**src/rtl/axi_burst_splitter.sv**
```systemverilog
// Splits AXI4 write-address bursts into AXI3-sized sub-bursts of at most 2^OUT_LEN_WIDTH beats.
// Optional macro AXI_SPLIT_4K_BOUNDARY_EN also cuts INCR sub-bursts at 4 KB boundaries.
module axi_burst_splitter #(
  parameter int ADDR_WIDTH    = 32,
  parameter int IN_LEN_WIDTH  = 8,
  parameter int OUT_LEN_WIDTH = 4,
  parameter int ID_WIDTH      = 4
) (
  input  logic                     ACLK,
  input  logic                     ARESET,
  input  logic [ID_WIDTH-1:0]      S_AXI_awid,
  input  logic [ADDR_WIDTH-1:0]    S_AXI_awaddr,
  input  logic [IN_LEN_WIDTH-1:0]  S_AXI_awlen,
  input  logic [2:0]               S_AXI_awsize,
  input  logic [1:0]               S_AXI_awburst,
  input  logic [1:0]               S_AXI_awlock,
  input  logic [3:0]               S_AXI_awcache,
  input  logic [2:0]               S_AXI_awprot,
  input  logic                     S_AXI_awvalid,
  output logic                     S_AXI_awready,
  output logic [ID_WIDTH-1:0]      M_AXI_awid,
  output logic [ADDR_WIDTH-1:0]    M_AXI_awaddr,
  output logic [OUT_LEN_WIDTH-1:0] M_AXI_awlen,
  output logic [2:0]               M_AXI_awsize,
  output logic [1:0]               M_AXI_awburst,
  output logic [1:0]               M_AXI_awlock,
  output logic [3:0]               M_AXI_awcache,
  output logic [2:0]               M_AXI_awprot,
  output logic                     M_AXI_awvalid,
  input  logic                     M_AXI_awready,
  output logic                     M_Last_Sub,
  output logic                     Busy
);
  localparam logic [0:0] IDLE  = 1'b0;
  localparam logic [0:0] ISSUE = 1'b1;
  localparam int RW = IN_LEN_WIDTH + 1;
  localparam logic [RW-1:0] MAXB = RW'(2**OUT_LEN_WIDTH);
  localparam logic [1:0] B_FIXED = 2'b00;
  localparam logic [1:0] B_INCR  = 2'b01;
  localparam logic [1:0] B_WRAP  = 2'b10;

  logic [0:0]            state;
  logic [ID_WIDTH-1:0]   id_q;
  logic [ADDR_WIDTH-1:0] addr_q;
  logic [2:0]            size_q;
  logic [1:0]            burst_q;
  logic [1:0]            lock_q;
  logic [3:0]            cache_q;
  logic [2:0]            prot_q;
  logic [RW-1:0]         rem_q;
  logic [RW-1:0]         beats;
  logic                  issue;
  logic                  last;

  // Beats carried by the sub-burst currently on the bus.
`ifdef AXI_SPLIT_4K_BOUNDARY_EN
  logic [12:0] room;
  always_comb begin
    beats = (rem_q > MAXB) ? MAXB : rem_q;
    room  = (13'h1000 - {1'b0, addr_q[11:0]}) >> size_q;
    if (room == '0) room = 13'd1;
    if (burst_q == B_INCR && 32'(room) < 32'(beats)) beats = RW'(room);
  end
`else
  always_comb begin
    beats = (rem_q > MAXB) ? MAXB : rem_q;
  end
`endif

  assign issue = (state == ISSUE);
  assign last  = (rem_q == beats);

  assign S_AXI_awready = !issue && !ARESET;
  assign M_AXI_awvalid = issue && !ARESET;
  assign M_AXI_awlen   = issue ? OUT_LEN_WIDTH'(beats - RW'(1)) : '0;
  assign M_Last_Sub    = issue && last;
  assign Busy          = issue;
  assign M_AXI_awid    = id_q;
  assign M_AXI_awaddr  = addr_q;
  assign M_AXI_awsize  = size_q;
  assign M_AXI_awburst = burst_q;
  assign M_AXI_awlock  = lock_q;
  assign M_AXI_awcache = cache_q;
  assign M_AXI_awprot  = prot_q;

  always_ff @(posedge ACLK) begin
    if (ARESET) begin
      state   <= IDLE;
      id_q    <= '0;
      addr_q  <= '0;
      size_q  <= '0;
      burst_q <= '0;
      lock_q  <= '0;
      cache_q <= '0;
      prot_q  <= '0;
      rem_q   <= '0;
    end else begin
      case (state)
        IDLE: begin
          if (S_AXI_awvalid) begin
            state   <= ISSUE;
            id_q    <= S_AXI_awid;
            addr_q  <= S_AXI_awaddr;
            size_q  <= S_AXI_awsize;
            burst_q <= S_AXI_awburst;
            lock_q  <= S_AXI_awlock[1] ? 2'b00 : S_AXI_awlock;
            cache_q <= S_AXI_awcache;
            prot_q  <= S_AXI_awprot;
            // WRAP cannot be split; oversize WRAP lengths are clipped to one sub-burst.
            if (S_AXI_awburst == B_WRAP && {1'b0, S_AXI_awlen} >= MAXB)
              rem_q <= MAXB;
            else
              rem_q <= {1'b0, S_AXI_awlen} + RW'(1);
          end
        end
        ISSUE: begin
          if (M_AXI_awready) begin
            rem_q <= rem_q - beats;
            if (last) state <= IDLE;
            else if (burst_q == B_INCR)
              addr_q <= addr_q + (ADDR_WIDTH'(beats) << size_q);
          end
        end
        default: state <= IDLE;
      endcase
    end
  end

  logic unused_fixed;
  assign unused_fixed = (B_FIXED == 2'b00);
endmodule

```
**config.mk**
```make
export PLATFORM = asap7
export DESIGN_NAME = axi_burst_splitter
export DESIGN_NICKNAME = d
export VERILOG_FILES = /design/src/rtl/axi_burst_splitter.sv
export SDC_FILE = /design/constraint.sdc
export NUM_CORES = 1
export LEC_CHECK = 0
export BUFFER_PORTS_ARGS = -buffer_cell BUFx2_ASAP7_75t_R
export CAP_MARGIN = 30
export CORE_MARGIN = 1.2
export CORE_UTILIZATION = 57
export CORNER = WC
export CTS_CLUSTER_SIZE = 10
export DETAILED_ROUTE_END_ITERATION = 6
export PLACE_DENSITY = 0.83
export SYNTH_ARGS = -nofsm -noshare
export SYNTH_HDL_FRONTEND = slang
export SYNTH_SLANG_ARGS = --single-unit
export TNS_END_PERCENT = 30
```
**constraint.sdc**
```tcl
# times in ps, capacitances in fF
create_clock -name ACLK -period 750 [get_ports ACLK]
set_clock_uncertainty 15 [all_clocks]
set_input_delay 112.5 -clock ACLK [delete_from_list [all_inputs] [get_ports ACLK]]
set_output_delay 112.5 -clock ACLK [all_outputs]
set_load 0.5 [all_outputs]
```
# [Yosys cells after proc, flatten, opt, wreduce, memory -nomap -nowiden]
# Index checks and enable logic that the tools add are counted.
[op_classes] mul=0 n_addsub=4 bitwise_logic=1 order_cmp=2 div=0 n_eq_ne=7 muxes=16 shifts=1 n_reduce_logical=9
[ops] cell="32-bit two-way mux" n=4
[ops] cell="32-bit case mux with 2 select lines" n=1
[ops] cell="9-bit two-way mux" n=4
[ops] cell="32-bit adder" n=1
[ops] cell="9-bit by 3-bit << shifter with 32-bit output" n=1
[ops] cell="9-bit case mux with 2 select lines" n=1
[ops] cell="8-bit by 1-bit adder with 9-bit output, second input constant" n=1
[ops] cell="9-bit equality test" n=1
[ops] cell="9-bit by 5-bit > comparator with 1-bit output, second input constant" n=1
[ops] cell="9-bit subtractor" n=1
[ops] cell="8-bit by 5-bit greater-or-equal comparator with 1-bit output, second input constant" n=1
[ops] cell="2-bit inequality test, second input constant" n=3
[ops] cell="1-bit logical AND" n=4
[ops] cell="1-bit two-way mux" n=4
[ops] cell="4-bit two-way mux" n=1
[ops] cell="2-bit AND reduction" n=2
[ops] cell="4-bit AND reduction" n=1
[ops] cell="4-bit by 1-bit subtractor with 4-bit output, second input constant" n=1
[ops] cell="2-bit by 1-bit equality test with 1-bit output, second input constant" n=1
[ops] cell="2-bit equality test, second input constant" n=1
[ops] cell="1-bit zero test" n=2
[ops] cell="2-bit by 1-bit inequality test with 1-bit output, second input constant" n=1
[ops] cell="1-bit case mux with 2 select lines" n=1
[ops] cell="1-bit NOT" n=1
[totals] inputBits=62 ff_bits=60 latchBits=0 output_inout_bits=58 mem_count=0 romBits=0 ramBits=0 word_cells=49

# [Logic depth before layout (Yosys ltp)]
# Gate-level depths: netlist (run 1).
[logic_depth] depth_word=8 mapped_depth=15 depth_no_buf=11

# [Worst setup path after synthesis (run 1)]
# OpenSTA, ideal clock, no wires.
[synth_timing] path_kind="reg-to-reg" startpoint="register rem_q[6]" endpoint="register addr_q[25], in the netlist M_AXI_awaddr[25]" setup_slack_ps=41.5 path_buffers=3 period_less_slack_ps=708.5 arrival_time_ps=685.5 setup_time_ps=7.9 stages_incl_launch_ff=15 path_cell_list="DFFHQNx1 -> AND4x2 -> OAI21x1 -> BUFx6f -> OR3x1 -> AO21x1 -> NAND2x1 -> NAND2x1 -> AO33x2 -> OA21x2 -> BUFx6f -> OR4x1 -> OA21x2 -> OA211x2 -> BUFx6f"
[synth_via] elab_chain_len=8 elab_cells_between_ends=11
[synth_lines] element="from (decl)" line_no="50" source="logic [RW-1:0] rem_q;"
[synth_lines] element="from (signal assigned)" line_no="113" source="rem_q <= {1'b0, S_AXI_awlen} + RW'(1);"
[synth_lines] element="from (signal assigned)" line_no="118" source="rem_q <= rem_q - beats;"
[synth_lines] element="9-bit by 5-bit > comparator with 1-bit output" line_no="66" source="beats = (rem_q > MAXB) ? MAXB : rem_q;"
[synth_lines] element="9-bit two-way mux" line_no="66"
[synth_lines] element="9-bit by 3-bit << shifter with 32-bit output" line_no="121" source="addr_q <= addr_q + (ADDR_WIDTH'(beats) << size_q);"
[synth_lines] element="32-bit adder" line_no="121"
[synth_lines] element="32-bit two-way mux" line_no="120" source="else if (burst_q == B_INCR)"
[synth_lines] element="32-bit two-way mux" line_no="119" source="if (last) state <= IDLE;"
[synth_lines] element="32-bit two-way mux" line_no="117" source="if (M_AXI_awready) begin"
[synth_lines] element="32-bit case mux with 2 select lines" line_no="98" source="case (state)"
[synth_lines] element="to (signal assigned)" line_no="103" source="addr_q <= S_AXI_awaddr;"
[synth_lines] element="to (signal assigned)" line_no="121"
[synth_lines] element="to (decl)" line_no="44" source="logic [ADDR_WIDTH-1:0] addr_q;"
# Parallel ways exist; a longest one is shown, timed or not. The select of a mux whose other input is x is not followed.
# A chain may end at the register's enable or synchronous reset.

# [Worst setup path after layout (run 1)]
[layout_timing] startpoint="register rem_q[5]" endpoint="register addr_q[24], in the netlist M_AXI_awaddr[24]"
# Same word-level chain as after synthesis.

==> results of run 1 <==
-- sequential cells by signal (all words and copies together) (netlist names) --
signal	count
Busy	1
M_AXI_awburst	2
M_AXI_awlock	1
M_AXI_awprot	3
rem_q	9
M_AXI_awid	4
M_AXI_awsize	3
M_AXI_awaddr	32
M_AXI_awcache	4
-- metal layers --
metal  global-route usage (%)  share of wire [%]
M2                       23.9                 36
M7                          0                  0
M4                       4.04                 13
M5                       3.26                3.3
M6                          0                  0
M3                       22.3                 48
-- path summary, 6_finish.rpt --
| path | to | slack [ps] |
|---|---|---|
| max | M_AXI_awaddr[24] | 16 |
| min | rem_q[0] | 52 |
| max reg2reg | M_AXI_awaddr[24] | 16 |
| min reg2reg | M_AXI_awaddr[24] | 84 |
-- synth_stat cells (all sizes together) (10+ instances only) --
cell type / count / area share [%]
OR3: 38 / 4.4
XNOR2: 22 / 4.8
OR2: 27 / 3.1
AO221: 10 / 2.0
AND3: 22 / 2.6
DFFHQN: 59 / 23
AOI21: 12 / 1.9
AND2: 29 / 3.4
AO21: 33 / 3.9
OA211: 37 / 5.8
OAI21: 13 / 2.0
NOR2: 23 / 2.8
AO32: 11 / 1.7
INV: 80 / 4.7
OA21: 42 / 5.7
OR4: 15 / 2.1
AND4: 13 / 1.9
BUF: 65 / 7.6
NAND2: 40 / 4.7
-- cell families after synthesis --
logic type / share of synthesized area (%)
other cells: 0.0583
xor+xnor: 5.42
buf+inv: 12.2
fa+ha+maj: 0.700
flops: 22.9
simple gates: 29.1
compound gates: 29.5
-- worst max-delay path, stage by stage (launching register included) --
cell      delay (ps)
DFFHQNx1         104
AND4x2            78
AND4x2            67
AOI211x1          50
NAND3x1           46
AOI211x1          42
AO221x1           60
AND2x2            34
AO21x2            54
BUFx2             50
AO31x2            35
OA211x2           50
AOI211x1          23
-- metrics by stage --
step / utilization (%) / TNS, ps
after floorplan: - / 0
after global placement: 64.9 / 0
after detailed placement: 64.9 / 0
after CTS: 66.4 / 0
after global routing: 66.8 / -3.71
final: 66.8 / 0
-- where the power goes --
group	internal [mW]	total, mW	leakage [nW]	switching, mW
registers	0.0833	0.0907	163	0.00731
logic	0.0471	0.0954	835	0.0475
clock network	0.0330	0.0615	32.3	0.0284
-- timing repair --
item                                    CTS  global route
endpoints found under the setup margin    0             6
hold buffers                              0             0
resized for setup                         0             1
setup buffers                             0             5
-- final cells by class --
| type | count | area [sq um] |
|---|---|---|
| inverter | 80 | 3.53 |
| timing repair buffer | 142 | 10.6 |
| fill | 690 | 41.8 |
| multi-input combinational | 444 | 48.7 |
| clock buffer | 14 | 1.68 |
| tie | 1 | 0.0437 |
| tap | 82 | 2.39 |
| clock inverter | 2 | 0.175 |
| sequential | 59 | 17.2 |
==> impl_metrics.yaml, run 1 <==
yosys:
  syn-num-nets: 710
  synth-seq-area-share_pct: 22.9
  yosys_most_used_dff: "DFFHQNx1"
  avgSynthCellArea_sq_um: 0.116
  synth-seq-cells: 59
  syn_area_sq_um: 75.0
  yosys_warnings: 1
  syn_inst: 648
  async_flop_share_pct: 0
  synth.distinct_cells: 47
layout:
  most-common-layout-cells: "140 x BUFx2, 78 x INVx1, 57 x DFFHQNx1"
  antenna_cells: 0
  area_growth_pct: 12.4
  nets: 799
  drive_above_1_share_pct: 46.9
  final_cell_area_sq_um: 84.3
  final_common_cell: "BUFx2"
  layout.cells.non_filler: 824
sta:
  setup_viol: 0
  max-slew-margin-rel_pct: 34.1
  worst_slack_ps: 16.1
  worstMarginPinSlew_ps: 211
  final_hold_viol_count: 0
  fin_crit_ps: 734
  clock.fmax_mhz: 1360
  final.period_utilization_pct: 97.8
  hold_slack_ps: 52.3
  drv_slew: 0
route:
  via_per_inst: 7.77
  wl_per_cell_microns: 2.18
  routed_wirelength_microns: 1800
  wl_m2_microns: 639
  first_iter_violations: 129
  ant_nets: 0
  wl_m4_microns: 231
  dr.pass1.iters: 4
  vias: 6405
  wl_m3_microns: 865
  drc_errors: 0
critical_path:
  critical_path_required_ps: 803
  cp-startpoint: "rem_q[5]"
  worstSetupPathType: "register to register"
  r2r-start: "rem_q[5]"
  cp-end-kind: "register"
  arrival_ps: 787
  r2r_cells: 12
  start_kind: "register"
  crit_fanout: 7
placement:
  placed_cells: 802
  dp_hpwl_microns: 1350
  dp_slack_ps: 12.7
  place.gp.congestion: 0.578
  placement.cell_area_sq_um: 81.9
  io_buffers: 118
cts:
  clk_pin_slew_worst_paths_ps: 33
  clock_path_buffers: 2
  cts_buffers: 9
  htree_levels: 3
  cts_tree: "done"
  worstSkewPairLatency_ps: 93
  cts_sinks: 59
  cts-root-buf: "BUFx4"
floorplanning:
  ios: 120
  die_area_sq_um: 192
  die_x_microns: 13.9
  die_h_microns: 13.9
  core_sq_um: 126
  start_util_pct: 59.4
  num_rows: 41
power:
  vdd_drop_max_mv: 1.09
  p_leak_nw: 1030
  power_density_nw_per_um2: 2940
  finalPower_uw: 248
global_routing:
  track_usage_pct: 11.0
  grt_pass1_vias: 5900
  grt_max_degree: 48
  grt_pass1_wl_microns: 2800
  grt_overflow_total: 0
run_status:
  status: "complete, no violations"
worst_hold_path:
  worstHoldStart: "S_AXI_awlen[0]"
  min_path_cells: 3
  hold_class: "primary input to register"
flow_run:
  cap_viol_max_count: 0
Power figures use the tool's default switching activity.
==> inputs of run 2 (changes only) <==
MAX_ROUTING_LAYER = M5   (was not set)
SLEW_MARGIN = 20   (was not set)
==> run 2 against run 1 <==
- flip-flop and latch count stayed put
- fmax up 0.53%
- combinational power shrank 1%
- die area unchanged
- highest routed layer unchanged
==> impl_metrics.yaml, run 2 (synthesis gave the netlist of run 1 again) <==
sta:
  setup_viol: 0
  drv_slew: 0
  worstMarginPinSlew_ps: 210
  rsz0062_at_grt: "no"
  worst_slack_ps: 20.0
  fin_crit_ps: 730
  clock.fmax_mhz: 1370
  max-slew-margin-rel_pct: 34.3
  final.period_utilization_pct: 97.3
  fin_setup_tns_ps: 0
  final_hold_viol_count: 0
cts:
  htree_levels: 3
  clk_pin_slew_worst_paths_ps: 32
  clock_path_buffers: 2
  cts_tree: "done"
  cts-root-buf: "BUFx4"
  cts_buffers: 9
  worstSkewPairLatency_ps: 91
  cts_sinks: 59
critical_path:
  slowest_stage: "DFFHQNx1"
  cp_slowest_stage_delay_ps: 103
  r2r-start: "rem_q[5]"
  start_kind: "register"
  cp-end-kind: "register"
  r2r_end: "M_AXI_awaddr[24]"
  arrival_ps: 782
  r2r_cells: 12
  critical_path.cell_chain: "AND5x2, OR2x2, AO21x1, AND3x1, MAJx2, AOI211x1, AND2x2, AO21x2, BUFx2, AO31x2, OA211x2, AOI211x1"
  cp-startpoint: "rem_q[5]"
  cp_common_cell: "AOI211x1"
  worstSetupPathType: "register to register"
  r2r_slack_ps: 20
  critical_path_required_ps: 802
  crit_fanout: 8
floorplanning:
  core_sq_um: 126
  die_x_microns: 13.9
  num_rows: 41
  die_h_microns: 13.9
  ios: 120
  start_util_pct: 59.4
  die_area_sq_um: 192
power:
  p_leak_nw: 1030
  pwr-share-comb_pct: 37.6
  vdd_drop_max_mv: 1.27
  p_sw_uw: 81.4
  intPower_uw: 168
  power_density_nw_per_um2: 2970
  finalPower_uw: 251
  power_frac_seq_pct: 36.2
  switching_share_pct: 32.5
  clkPwrFrac_pct: 26.2
route:
  drc_errors: 0
  first_iter_violations: 114
  via_per_inst: 7.70
  dr.pass1.iters: 4
  routed_wirelength_microns: 1760
  ant_nets: 0
  vias: 6335
  wl_per_cell_microns: 2.14
flow_run:
  cap_viol_max_count: 0
layout:
  fillers: 674
  layout.cells.non_filler: 823
  drive_above_1_share_pct: 46.8
  regArea_sq_um: 17.2
  nets: 798
  multiInputGateArea_sq_um: 48.7
  final_common_cell: "BUFx2"
  largest_reg_flops: 32
  final_cell_area_sq_um: 84.3
  antenna_cells: 0
  most-common-layout-cells: "140 x BUFx2, 78 x INVx1, 57 x DFFHQNx1"
  area_growth_pct: 12.5
placement:
  dp_hpwl_microns: 1340
  io_buffers: 118
  dp_slack_ps: 13.0
  placement.cell_area_sq_um: 81.9
  place.gp.congestion: 0.662
  placed_cells: 802
worst_hold_path:
  holdPathEnd: "rem_q[0]"
  worstHoldStart: "S_AXI_awlen[0]"
  hold_class: "primary input to register"
  min_path_cells: 3
global_routing:
  grt_pass1_wl_microns: 2750
  grt_pass1_vias: 5845
  track_usage_pct: 14.1
  grt_max_degree: 48
  grt_overflow_total: 0
run_status:
  status: "complete, no violations"
==> run 2: routing by layer <==
| metal | up-vias | GRT usage [%] | wire (microns) |
|---|---|---|---|
| M7 | - | - | 0 |
| M6 | 0 | - | 0 |
| M5 | 0 | 3.37 | 62 |
| M4 | 78 | 3.47 | 213 |
| M3 | 511 | 21.7 | 833 |
| M2 | 3314 | 24.2 | 654 |
| M1 | 2432 | - | - |
==> run 2: worst max-delay path by stage <==
stage                       end  slack (ps)  cells past startpoint
5_1_grt        M_AXI_awaddr[24]        0.06                     14
3_5_place_dp   M_AXI_awaddr[21]          13                     11
2_1_floorplan  M_AXI_awaddr[25]          42                     14
4_1_cts        M_AXI_awaddr[24]          10                     12
6_report       M_AXI_awaddr[24]          20                     12
3_3_place_gp   M_AXI_awaddr[21]          27                     11
==> run 2: timing repair <==
item,4_1_cts,5_1_grt
endpoints found under the setup margin,0,6
resized for setup,0,1
hold buffers,0,0
setup buffers,0,4
==> run 2: power by group through the flow <==
| stage | logic [mW] | clock network, mW | registers [mW] |
|---|---|---|---|
| after floorplan | 0.0784 | 0 | 0.0917 |
| after global placement | 0.0905 | 0 | 0.0930 |
| after global routing | 0.0985 | 0.0688 | 0.0913 |
| after detailed placement | 0.0919 | 0 | 0.0933 |
| after CTS | 0.0922 | 0.0661 | 0.0907 |
| final | 0.0943 | 0.0656 | 0.0908 |
==> run 2: critical path: cells and delay by family (launching register included) <==
| family | cells | cell delay (ps) |
|---|---|---|
| AOI/OAI and AO/OA | 6 | 242 |
| adders and majority gates | 1 | 50 |
| buffers and inverters | 1 | 50 |
| DFF | 1 | 103 |
| and+or+nand+nor | 4 | 242 |
==> run 2: per-stage QoR <==
stage,util (%),hold slack [ps]
global route,66.9,46.0
finish,66.9,50.4
floorplan,-,75.5
CTS,66.5,49.5
global placement,64.9,80.4
detailed placement,64.9,81.8
==> run 2: area by class of cell <==
cell class	instances	area share [%]
inverter	80	4.18
tap	82	2.84
timing repair buffer	141	12.4
sequential	59	20.4
tie	1	0.0519
multi-input combinational	444	57.7
clock buffer	16	2.39
==> inputs of run 3 (changes only) <==
CORE_UTILIZATION = 51   (was 57)
PLACE_DENSITY = 0.79   (was 0.83)
REMOVE_ABC_BUFFERS = 1   (was not set)
clock period = 610 ps   (was 750 ps; I/O delays follow)
==> run 3 against run 2 <==
- the run now ends with negative setup slack unresolved
- final cell count rose by 12%
- first-iteration DRC count rose by 12%
- die area rose by 9.7%
- setup slack got worse by 100 ps
- hold slack got worse by 22 ps
- register-to-register slack got worse by 100 ps
- critical path type unchanged
- flip-flop and latch count did not move
- sequential power rose by 21%
- sequential share of layout area fell by 1.7 points
- total power rose by 26%
- global-route usage barely moved
==> impl_metrics.yaml, run 3 (synthesis gave the netlist of run 1 again) <==
global_routing:
  grt_overflow_total: 0
  grt_pass1_wl_microns: 3010
  track_usage_pct: 14.2
  grt_pass1_vias: 6442
  grt_max_degree: 40
flow_run:
  cap_viol_max_count: 0
layout:
  antenna_cells: 0
  multiInputGateArea_sq_um: 49.3
  nets: 890
  drive_above_1_share_pct: 53.7
  largest_reg_flops: 32
  final_common_cell: "BUFx2"
  final_cell_area_sq_um: 92.0
  area_growth_pct: 22.7
  fillers: 756
  regArea_sq_um: 17.2
  most-common-layout-cells: "206 x BUFx2, 77 x INVx1, 58 x DFFHQNx1"
worst_hold_path:
  hold_class: "primary input to register"
  worstHoldStart: "S_AXI_awaddr[7]"
sta:
  final_hold_viol_count: 0
  worstMarginPinSlew_ps: 242
  rsz0062_at_grt: "yes"
  max-slew-margin-rel_pct: 24.3
  drv_slew: 0
  worst_slack_ps: -83.1
  setup_viol: 28
  fin_crit_ps: 693
  clock.fmax_mhz: 1440
  fin_setup_tns_ps: -1862
  final.period_utilization_pct: 114
route:
  wl_m2_microns: 700
  wl_m4_microns: 164
  via_per_inst: 7.35
  wl_m3_microns: 949
  wl_per_cell_microns: 2.06
  vias: 6773
  dr.pass1.iters: 4
  ant_nets: 0
  drc_errors: 0
  routed_wirelength_microns: 1890
  first_iter_violations: 128
floorplanning:
  num_rows: 44
  ios: 120
  die_x_microns: 14.5
  die_h_microns: 14.5
  core_sq_um: 143
  start_util_pct: 52.4
  die_area_sq_um: 211
cts:
  clock_path_buffers: 2
  cts_sinks: 59
  clk_pin_slew_worst_paths_ps: 38
  htree_levels: 3
  cts_buffers: 9
  ctsHoldBuffers: 0
  cts_tree: "done"
  cts-root-buf: "BUFx4"
  worstSkewPairLatency_ps: 94
critical_path:
  critical_path_required_ps: 667
  start_kind: "register"
  crit_fanout: 7
  arrival_ps: 750
  r2r-start: "rem_q[5]"
  worstSetupPathType: "register to register"
  cp-end-kind: "register"
  cp-startpoint: "rem_q[5]"
run_status:
  status: "complete, but fails checks"
  violations: "negative setup slack"
placement:
  placement.cell_area_sq_um: 88.1
  io_buffers: 118
  place.gp.congestion: 0.681
  dp_slack_ps: -98.2
  dp_hpwl_microns: 1460
power:
  power_density_nw_per_um2: 3440
  vdd_drop_max_mv: 1.20
  finalPower_uw: 316
  p_leak_nw: 1190
## run 3: power by group
part	internal, mW	switching [mW]
clock network	0.0309	0.0401
logic	0.0705	0.0640
registers	0.102	0.00738
total	0.204	0.111
## run 3: worst paths after layout
path,to,slack [ps],depth (start not counted)
max,M_AXI_awaddr[15],-83,13
min,M_AXI_awaddr[7],28,2
max reg2reg,M_AXI_awaddr[15],-83,13
min reg2reg,M_AXI_awaddr[24],87,1
## run 3: worst max-delay path: stages, from the launching register on
cell and delay (ps):
DFFHQNx1 92, BUFx3 38, AND5x2 55, OA211x2 53, AO221x1 46, OR5x1 77, AO21x1 43, AOI211x1 27
AND2x2 34, AO21x2 49, BUFx3 42, AND3x1 37, OA21x2 31, OA21x2 31
## run 3: stage by stage
step,hold slack (ps),std cells,util [%]
after CTS,27.0,919,64.2
after global routing,22.3,921,64.3
after detailed placement,85.1,888,61.6
after floorplan,67.8,583,-
after global placement,82.0,888,61.6
final,28.3,921,64.3
## run 3: routing by layer
layer	track usage (%)	vias to the layer above	share of wire, %
M4	1.96	82	8.7
M2	23.8	3620	37
M3	23.3	454	50
M6	-	0	0
M5	3.51	0	4.2
M1	-	2617	-
M7	-	-	0
## run 3: area by class of cell
class / count / area share [%]
multi-input cells: 444 / 53.5
repair buffers: 233 / 19.2
flip-flops and latches: 59 / 18.7
inverters: 80 / 3.85
well taps: 88 / 2.79
clock buffers: 10 / 1.22
clock inverters: 6 / 0.634
tie cells: 1 / 0.0475
## run 3: timing repair
action	in CTS	in global routing
setup endpoints to repair	28	28
pin swaps	29	6
gates cloned	1	0
gates resized for setup	24	0
setup buffers	14	2
hold endpoints to repair	0	0
